### config.mk
export PLATFORM = asap7
export DESIGN_NAME = plru_replacement_unit
export DESIGN_NICKNAME = d
export VERILOG_FILES = /design/src/rtl/plru_replacement_unit_pkg.sv /design/src/rtl/plru_tree_next.sv /design/src/rtl/plru_replacement_unit.sv
export SDC_FILE = /design/constraint.sdc
export NUM_CORES = 1
export LEC_CHECK = 0
export BUFFER_PORTS_ARGS = -buffer_cell BUFx2_ASAP7_75t_R
export CORE_ASPECT_RATIO = 1.2
export CORE_MARGIN = 1
export CORE_UTILIZATION = 40
export CORNER = BC
export CTS_CLUSTER_DIAMETER = 15
export DETAILED_ROUTE_END_ITERATION = 12
export GPL_TIMING_DRIVEN = 0
export PLACE_DENSITY_LB_ADDON = 0.12
export REMOVE_ABC_BUFFERS = 1
export SLEW_MARGIN = 20
export SYNTH_ARGS = -nofsm -noshare
export SYNTH_HDL_FRONTEND = slang
export SYNTH_SLANG_ARGS = --single-unit
### constraint.sdc
# times in ps, capacitances in fF
create_clock -name clk -period 400 [get_ports clk]
set_input_delay 80 -clock clk [delete_from_list [all_inputs] [get_ports clk]]
set_output_delay 80 -clock clk [all_outputs]
set_load 1 [all_outputs]
### src/rtl/plru_replacement_unit_pkg.sv
// rtl/plru_replacement_unit_pkg.sv - shared types for the tree pseudo-LRU replacement engine
package lc3b_types;

    typedef enum logic {
        IDLE  = 1'b0,
        FLUSH = 1'b1
    } plru_state_t;

    function automatic int plru_tree_width(input int ways);
        return ways - 1;
    endfunction

endpackage

### src/rtl/plru_tree_next.sv
// rtl/plru_tree_next.sv - combinational PLRU tree update and victim selection
module plru_tree_next #(
    parameter int WAYS = 4
) (
    input  logic [WAYS-2:0]         tree,
    input  logic [$clog2(WAYS)-1:0] way,
    output logic [WAYS-2:0]         tree_next,
    output logic [$clog2(WAYS)-1:0] victim
);

    localparam int LV = $clog2(WAYS);

    // Node k at depth d lies on the path whose way prefix (top d bits) equals k.
    always_comb begin
        tree_next = tree;
        for (int d = 0; d < LV; d++) begin
            for (int k = 0; k < (1 << d); k++) begin
                if ((way >> (LV - d)) == LV'(k)) begin
                    tree_next[(1 << d) - 1 + k] = way[LV - 1 - d];
                end
            end
        end
    end

    // Victim bits are produced MSB first; bits already chosen select the next node.
    always_comb begin
        victim = '0;
        for (int d = 0; d < LV; d++) begin
            for (int k = 0; k < (1 << d); k++) begin
                if ((victim >> (LV - d)) == LV'(k)) begin
                    victim[LV - 1 - d] = ~tree[(1 << d) - 1 + k];
                end
            end
        end
    end

endmodule

### src/rtl/plru_replacement_unit.sv
// rtl/plru_replacement_unit.sv - per-set tree pseudo-LRU store with victim lookup and flush
module plru_replacement_unit
    import lc3b_types::*;
#(
    parameter int WAYS = 4,
    parameter int SETS = 8
) (
    input  logic                    clk,
    input  logic                    rst_n,
    input  logic                    access_valid,
    input  logic [$clog2(SETS)-1:0] access_set,
    input  logic [$clog2(WAYS)-1:0] access_way,
    input  logic                    victim_req,
    input  logic [$clog2(SETS)-1:0] victim_set,
    output logic                    victim_valid,
    output logic [$clog2(WAYS)-1:0] victim_way,
    input  logic                    flush_req,
    output logic                    busy,
    output logic                    flush_done
);

    localparam int TW = plru_tree_width(WAYS);
    localparam int WW = $clog2(WAYS);
    localparam int SW = $clog2(SETS);

    logic [TW-1:0] trees [SETS];

    plru_state_t   state, state_nxt;
    logic [SW-1:0] cnt, cnt_nxt;
    logic          done_nxt;

    logic [TW-1:0] upd_tree;
    logic [TW-1:0] byp_tree;
    logic [WW-1:0] sel_victim;
    logic [WW-1:0] unused_victim_a;
    logic [TW-1:0] unused_tree_v;

    plru_tree_next #(.WAYS(WAYS)) u_access (
        .tree      (trees[access_set]),
        .way       (access_way),
        .tree_next (upd_tree),
        .victim    (unused_victim_a)
    );

    // A same-set access this cycle must be visible to the victim lookup.
    assign byp_tree = (access_valid && access_set == victim_set) ? upd_tree : trees[victim_set];

    plru_tree_next #(.WAYS(WAYS)) u_victim (
        .tree      (byp_tree),
        .way       (access_way),
        .tree_next (unused_tree_v),
        .victim    (sel_victim)
    );

    always_comb begin
        state_nxt = state;
        cnt_nxt   = cnt;
        done_nxt  = 1'b0;
        case (state)
            IDLE: begin
                if (flush_req) begin
                    state_nxt = FLUSH;
                    cnt_nxt   = '0;
                end
            end
            FLUSH: begin
                cnt_nxt = cnt + 1'b1;
                if (cnt == SW'(SETS - 1)) begin
                    state_nxt = IDLE;
                    done_nxt  = 1'b1;
                end
            end
            default: state_nxt = IDLE;
        endcase
    end

    assign busy = (state == FLUSH);

    always_ff @(posedge clk or negedge rst_n) begin
        if (!rst_n) begin
            state        <= IDLE;
            cnt          <= '0;
            flush_done   <= 1'b0;
            victim_valid <= 1'b0;
            victim_way   <= '0;
        end else begin
            state        <= state_nxt;
            cnt          <= cnt_nxt;
            flush_done   <= done_nxt;
            victim_valid <= victim_req && (state == IDLE);
            if (victim_req && state == IDLE) begin
                victim_way <= sel_victim;
            end
        end
    end

    always_ff @(posedge clk or negedge rst_n) begin
        if (!rst_n) begin
            for (int s = 0; s < SETS; s++) begin
                trees[s] <= '0;
            end
        end else if (state == FLUSH) begin
            trees[cnt] <= '0;
        end else if (access_valid) begin
            trees[access_set] <= upd_tree;
        end
    end

endmodule

# Yosys cells after proc, flatten, opt, wreduce, memory -nomap -nowiden
# Index checks and enable logic that the tools add are counted.
totals:
  register_bits: 32
  elab_cells: 63
  out_inout_bits: 5
  input_bits: 13
classes:
  n_mux: 25
  addsub: 1
  n_eq_ne: 3
  bitwise_logic: 9
  n_reduce_logical: 7
  order_cmp: 5
op_table:
  columns: ["op", "n"]
  rows:
  - ["$mux W24", 2]
  - ["$and A24 B24 Y24", 1]
  - ["$bwmux W24", 1]
  - ["$mux W3", 8]
  - ["$not A24 Y24", 1]
  - ["$bmux W3 S3", 2]
  - ["$demux W3 S3", 2]
  - ["$ge A4 B4 Y1 const B", 3]
  - ["$not A3 Y4", 3]
  - ["$lt A4 B1 Y1 const B", 2]
  - ["$mux W1", 8]
  - ["$pmux W3 S2", 1]
  - ["$logic_and A1 B1 Y1", 4]
  - ["$logic_not A2 Y1", 2]
  - ["$not A1 Y1", 4]
  - ["$add A3 B1 Y3 const B", 1]
  - ["$eq A3 B3 Y1", 1]
  - ["$eq A3 B3 Y1 const B", 1]
  - ["$ne A2 B2 Y1 const B", 1]
  - ["$pmux W1 S2", 1]
  - ["$reduce_bool A2 Y1", 1]

# Logic depth before layout (Yosys ltp)
# Gate-level depths: netlist (run 1).
depth:
  word_depth: 10
  mapped_depth: 8

# By module
# A second synthesis (run 1) with hierarchy kept.
unflattened:
  hier_cells: 264
  hier_area_um2: 34.073
modules_own_cells:
  columns: ["mod", "seq_area_each_um2", "area_per_inst_um2", "instances", "cells_per_inst"]
  rows:
  - ["plru_replacement_unit", 12.131, 32.586, 1, 246]
  - ["plru_tree_next", 0.000, 0.744, 2, 9]

# Worst setup path after synthesis (run 1)
# No wires, ideal clock.
synth_timing:
  path_type: "input -> register"
  start: "input victim_set[1]"
  end: "register victim_way[0]"
  setup_ps: 14.5
  slack_ps: 179.4
  required_time_ps: 385.5
  arrival_time_ps: 206.0
  path_buffers: 2
  cell_stages: 7
  cell_sequence: "BUFx6f BUFx12f OA211x2 OR4x1 OA211x2 AOI211x1 OR3x2"
synth_via:
  elab_chain_len: 9
  elab_cells_between_ends: 13
  cone_classes: "eq/ne (1); mux (6); bitwise (4); reduce/logical (2)"
synth_rtl:
  columns: ["element", "line", "rtl"]
  rows:
  - ["start: declaration", "plru_replacement_unit.sv:14", "input logic [$clog2(SETS)-1:0] victim_set,"]
  - ["$not A3 Y4 (not written as such)", "plru_replacement_unit.sv:46", "assign byp_tree = (access_valid && access_set == victim_set) ? upd_tree : trees[victim_set];"]
  - ["$bmux W3 S3", "plru_replacement_unit.sv:46", null]
  - ["$mux W3 (not written as such) (2 in a row)", "plru_replacement_unit.sv:46", null]
  - ["$mux W3 (*)", "plru_replacement_unit.sv:46", null]
  - ["$not A1 Y1", "plru_tree_next.sv:31", "victim[LV - 1 - d] = ~tree[(1 << d) - 1 + k];"]
  - ["$logic_not A2 Y1", "plru_tree_next.sv:30", "if ((victim >> (LV - d)) == LV'(k)) begin"]
  - ["$mux W1", "plru_tree_next.sv:30", null]
  - ["$mux W1 (*)", "plru_tree_next.sv:30", null]
  - ["end signal: assignment", "plru_replacement_unit.sv:92", "victim_way <= sel_victim;"]
  - ["end: declaration", "plru_replacement_unit.sv:16", "output logic [$clog2(WAYS)-1:0] victim_way,"]
# Mark *: on every way between the ends. The rest lies on a longest branch, timed or not. The select of a mux whose other input is x is not followed.
# A chain may end at the register's enable or synchronous reset.

# Worst setup path after layout (run 1)
layout_timing:
  start: "register state (netlist: busy)"
  end: "output busy"
layout_lines:
  columns: ["element", "line", "rtl"]
  rows:
  - ["start: declaration", "plru_replacement_unit.sv:28", "plru_state_t state, state_nxt;"]
  - ["start signal: assignment", "plru_replacement_unit.sv:87", "state <= state_nxt;"]
  - ["end: declaration", "plru_replacement_unit.sv:18", "output logic busy,"]
# No word-level cell between the ends.

==> results of run 1 <==
-- area by class of cell --
class / instances / area share
tie: 32 / 0.0405
multi-input combinational: 154 / 0.450
clock buffer: 7 / 0.0207
timing repair buffer: 17 / 0.0358
tap: 70 / 0.0590
inverter: 34 / 0.0434
sequential: 32 / 0.351
-- sequential cells by signal, indices dropped and copies added (netlist names) --
signal	count
flush_done	1
victim_valid	1
victim_way	2
trees	24
cnt	3
busy	1
-- cells in the mapped netlist --
library cell  count  area share
OR2x2             1      0.0029
DFFASRHQNx1      32        0.40
NOR2x1           15       0.043
INVx2             1      0.0019
XNOR2x1           1      0.0057
OR3x2             1      0.0033
BUFx6f            2      0.0096
BUFx3             1      0.0029
INVx1            33       0.047
OR4x1             2      0.0067
OA21x2           18       0.060
OR3x1             7       0.020
TIEHIx1           1      0.0014
OR2x4             1      0.0038
NOR3x1            1      0.0053
BUFx4f            1      0.0038
AO32x1            1      0.0038
OA211x2          15       0.057
AND4x1            1      0.0033
NAND2x1          22       0.063
AND2x4            1      0.0048
AND2x2            6       0.017
AOI211x1          2       0.011
AND3x1           12       0.034
AOI21x1           2      0.0077
BUFx2             3      0.0072
XNOR2x2           2       0.011
OAI21x1          19       0.073
AO21x1           23       0.066
AOI221x1          1      0.0067
BUFx12f           2       0.017
-- cells by family after synthesis --
family                    Yosys count
AOI/OAI and AO/OA                  81
xor gates and xnor gates            3
buffers and inverters              43
DFF                                32
other                               1
and+or+nand+nor                    70
-- per-layer routing --
layer,global-route usage,wire length [microns],share of wire,vias up
M4,0.0181,40,0.066,11
M2,0.152,243,0.40,1211
M5,0.0195,12,0.020,0
M3,0.141,310,0.51,86
M6,0,0,0,0
M7,0,0,0,-
M1,-,-,-,832
-- power groups by stage --
stage          registers, mW  clock network [mW]  logic, mW
2_1_floorplan          0.217                   0      0.204
3_3_place_gp           0.224                   0      0.240
3_5_place_dp           0.224                   0      0.241
4_1_cts                0.221              0.0806      0.242
5_1_grt                0.224              0.0849      0.254
6_report               0.220              0.0789      0.241
-- critical path: stages, from the launching register on --
cell	delay, ps
DFFASRHQNx1	67
INVx2	20
BUFx2	18
-- through the flow --
stage,power (mW),utilization
after floorplan,0.421,-
final,0.540,0.461
after CTS,0.543,0.461
after global placement,0.464,0.452
after detailed placement,0.465,0.452
after global routing,0.563,0.461
-- worst paths after layout --
check                                           start                     to  slack, ps  depth (start not counted)
worst min-delay path            trees[21]$_DFFE_PN0P_  trees[21]$_DFFE_PN0P_         50                          2
worst max-delay path                   busy$_DFF_PN0_                   busy        175                          2
min in group asynchronous                       rst_n   trees[2]$_DFFE_PN0P_         58                          1
worst max register to register  trees[17]$_DFFE_PN0P_   trees[8]$_DFFE_PN0P_        204                          6
max in group asynchronous                       rst_n  trees[16]$_DFFE_PN0P_        320                          1
worst min register to register  trees[21]$_DFFE_PN0P_  trees[21]$_DFFE_PN0P_         50                          2
-- cells in the final DEF (no fill, tap or decap), types with 2 or more instances in the layout --
cell type,n
AND2x2,6
TIEHIx1,32
AND3x1,12
AOI21x1,2
NOR2x1,15
BUFx2,22
OA21x2,18
DFFASRHQNx1,32
OR3x1,7
AO21x1,23
OAI21x1,19
OA211x2,15
INVx1,33
AOI211x1,2
NAND2x1,22
XNOR2x2,2
BUFx8,2
OR4x1,2
==> metrics.yaml, run 1 <==
status: "complete, no violations"
holdWs_ps: 49.7
clockBufferDepth: 2
cts_inserted_buffers: 5
comb_power_share: 0.446
chipHeight_microns: 11.6
startpoint_type: "register"
clk_pin_slew_worst_paths_ps: 22
critical_path_arrival_ps: 145
cts.sinks: 32
cp.required_ps: 320
pre_cts_ws_ps: 143
ys_ff_latch: 32
vias: 2140
p_int_uw: 330
power.density_nw_per_um2: 15600
ys_seq_area_frac: 0.398
final-max-slew-violation-count: 0
min_path_type: "register to register"
path_max_fanout: 7
hold_violations: 0
final_area_sq_um: 34.6
insertedDiodeCount: 0
yosysWarnings: 1
final.setup.tns_ps: 0
power.leakage_nw: 17.1
htree_levels: 2
synth_compound_area_frac: 0.286
wl_microns: 608
drive_above_1_share: 0.254
nNetsFinal: 289
syn_avg_cell_area_sq_um: 0.132
firstDrtPassIters: 2
grt.overflow.total: 0
cts_tree: "done"
pwr-share-clk: 0.146
fin_cells: 346
dpl_cell_area_sq_um: 33.9
globalplace.congestion: 0.561
wl_per_cell_microns: 1.76
ios: 18
grt_pass1_wl_microns: 980
start_util: 0.406
drtIter0Drc: 49
cp-end-kind: "primary output"
skew_ps: 3.28
fmax_mhz: 4430
drc: 0
num_rows: 35
finalSetupViolCount: 0
clk_root_buffer_cell: "BUFx2"
post-route-period-util: 0.564
core_area_sq_um: 75.0
ir_worst_vdd_mv: 2.66
finalCriticalPeriod_ps: 225
multi_input_area_sq_um: 15.6
synthSimpleGateAreaFrac: 0.208
viasPerCell: 6.18
yosysUniqueCellTypes: 31
seq_area_sq_um: 12.1
grt_pass1_vias: 1954
die_w_microns: 9.97
globalRouteTotalUtil: 0.0681
tightest_slew_ps: 105
clock_latency_ps: 38
grt_max_degree: 33
hold_buffers: 0
postRouteAntennaNets: 0
synth_comb_area_leader: "compound AO/OA/AOI/OAI gates"
cts_resized: 0
rsz0062_at_grt: "no"
critPathKind: "register to primary output"
syn_area_sq_um: 30.5
die_area_sq_um: 115
power.switching_uw: 210
seq_power_share: 0.408
setup_ws_ps: 175
synth_xor_xnor_area_share: 0.0163
synth-adder-area-share: 0
post-cts-setup-buffers: 0
swShare: 0.389
area_growth_pct: 13.5
port_buffers: 17
drv_cap: 0
fillers: 440
dp_hpwl_microns: 458
syn_inst: 230
timing.max_slew.rel_slack: 0.673
place_inst: 339
(Power assumes the default switching activity.)
==> run 2: changes to the inputs <==
- clock period: 400 -> 200 ps (I/O delays scaled with it)
==> metrics.yaml, run 2 (synthesized netlist as in run 1, its figures left out) <==
dp_hpwl_microns: 458  # unchanged
grt_pass1_vias: 1954  # unchanged
status: "complete, no violations"  # unchanged
chipHeight_microns: 11.6  # unchanged
largest_reg_flops: 24  # unchanged
drive_above_1_share: 0.256  # was 0.254
largest_register: "trees"  # unchanged
post-route-period-util: 0.963
fin_cells: 347  # was 346
critical_path_arrival_ps: 217  # was 145 ps
start_util: 0.406  # unchanged
num_rows: 35  # unchanged
power.density_nw_per_um2: 31200  # was 15600 nW/um^2
grt_pass1_wl_microns: 980  # unchanged
cts_resized: 0  # unchanged
viasPerCell: 6.12  # was 6.18
postRouteAntennaNets: 0  # unchanged
most-common-layout-cells: "INVx1 (33), DFFASRHQNx1 (32), TIEHIx1 (32)"  # unchanged
multi_input_area_sq_um: 15.6  # unchanged
place_inst: 339  # unchanged
fmax_mhz: 5190
globalRouteTotalUtil: 0.0681  # unchanged
grt.overflow.total: 0  # unchanged
finalCriticalPeriod_ps: 193
grt_max_degree: 33  # unchanged
slowest_stage: "DFFASRHQNx1"  # unchanged
max_stage_delay_ps: 67  # about the same
largest_registers: "trees (24), cnt (3), victim_way (2)"  # unchanged
core_area_sq_um: 75.0  # unchanged
area_growth_pct: 14.0  # was 13.5%
seq_area_sq_um: 12.1  # unchanged
ir_worst_vdd_mv: 5.50  # was 2.66 mV
rrSetupSlack_ps: 7  # was 204 ps
path_max_fanout: 7  # unchanged
drc: 0  # unchanged
port_buffers: 17  # unchanged
cts.sinks: 32  # unchanged
die_w_microns: 9.97  # unchanged
clk_pin_slew_worst_paths_ps: 22  # about the same
drv_cap: 0  # unchanged
cts_tree: "done"  # unchanged
nNetsFinal: 290  # was 289
finalPower_mw: 1.08  # was 540 uW
firstDrtPassIters: 2  # unchanged
cp.required_ps: 224  # was 320 ps
vias: 2125  # was 2140
min_path_type: "input port to register"  # was register to register
die_area_sq_um: 115  # unchanged
ios: 18  # unchanged
fillers: 439  # was 440
wl_per_cell_microns: 1.75  # was 1.76 microns
cp-end-kind: "register"  # was primary output
power.leakage_nw: 17.2  # was 17.1 nW
tightest_slew_ps: 105  # about the same
insertedDiodeCount: 0  # unchanged
rsz0062_at_grt: "no"  # unchanged
critPathKind: "register to register"  # was register to primary output
final-max-slew-violation-count: 0  # unchanged
wl_microns: 607  # was 608 microns
startpoint_type: "register"  # unchanged
drtIter0Drc: 55  # was 49
timing.max_slew.rel_slack: 0.672  # was 0.673
htree_levels: 2  # unchanged
final_common_cell: "INVx1"  # unchanged
clock_latency_ps: 38  # about the same
clockBufferDepth: 2  # unchanged
globalplace.congestion: 0.561  # unchanged
hold_violations: 0  # unchanged
clk_root_buffer_cell: "BUFx2"  # unchanged
skew_ps: 3.07  # was 3.28 ps
finalSetupViolCount: 0  # unchanged
cts_inserted_buffers: 5  # unchanged
path_cells: "AND3x1 -> AND3x1 -> AO21x1 -> NOR2x1 -> AO21x1"  # was INVx2 -> BUFx2
[run 2: cell count changes in the layout (fill, tap and decap cells not counted), sizes merged]
cell | before | now
BUF | 24 | 25
[run 2: routing by layer]
metal | vias up | global-route usage | routed length, microns
M1 | 834 | - | -
M2 | 1201 | 0.152 | 249
M4 | 14 | 0.0181 | 37
M6 | 0 | 0 | 0
M3 | 76 | 0.141 | 306
M5 | 0 | 0.0195 | 13
M7 | - | 0 | 0
[run 2: path summary, 6_finish.rpt]
kind | start | endpoint | cells past startpoint
setup / recovery | busy$_DFF_PN0_ | trees[13]$_DFFE_PN0P_ | 5
hold / removal | victim_req | victim_valid$_DFF_PN0_ | 2
setup reg to reg | busy$_DFF_PN0_ | trees[13]$_DFFE_PN0P_ | 5
hold reg to reg | trees[9]$_DFFE_PN0P_ | trees[9]$_DFFE_PN0P_ | 2
max in group asynchronous | rst_n | trees[16]$_DFFE_PN0P_ | 1
min in group asynchronous | rst_n | trees[7]$_DFFE_PN0P_ | 1
[run 2: final cells by class]
class	count	area share
Timing Repair Buffer	18	0.0399
Tap cell	70	0.0588
Tie cell	32	0.0403
Inverter	34	0.0432
Multi-Input combinational cell	154	0.448
Sequential cell	32	0.349
Clock buffer	7	0.0206
[run 2: per-stage QoR]
step / worst slack [ps] / area, sq um / hold slack [ps] / setup TNS (ps) / utilization
after floorplan: 27.9 / 30.6 / 23.1 / 0 / -
after global placement: -17.1 / 33.9 / 49.2 / -192 / 0.452
after detailed placement: -17.0 / 33.9 / 49.1 / -198 / 0.452
after CTS: 6.09 / 34.6 / 14.4 / 0 / 0.461
after global routing: 4.06 / 34.7 / 11.8 / 0 / 0.463
final: 7.39 / 34.7 / 14.9 / 0 / 0.463
[run 2: power breakdown]
part	switching, mW	total (mW)	leakage (nW)	internal, mW
registers	0.108	0.440	3.37	0.332
clock network	0.0797	0.158	0.522	0.0784
logic	0.234	0.486	13.3	0.252
[run 2: what timing repair did]
item                                    in CTS  in global routing
endpoints found under the setup margin       0                  5
hold buffers                                 0                  0
hold endpoints to repair                     0                  0
setup buffers                                0                  1
[run 2: worst max-delay path: cells and delay by family, from the launching register on]
kind | cells | cell delay [ps]
flip-flops | 1 | 67
AND/OR/NAND/NOR | 3 | 69
AO/OA/AOI/OAI | 2 | 41
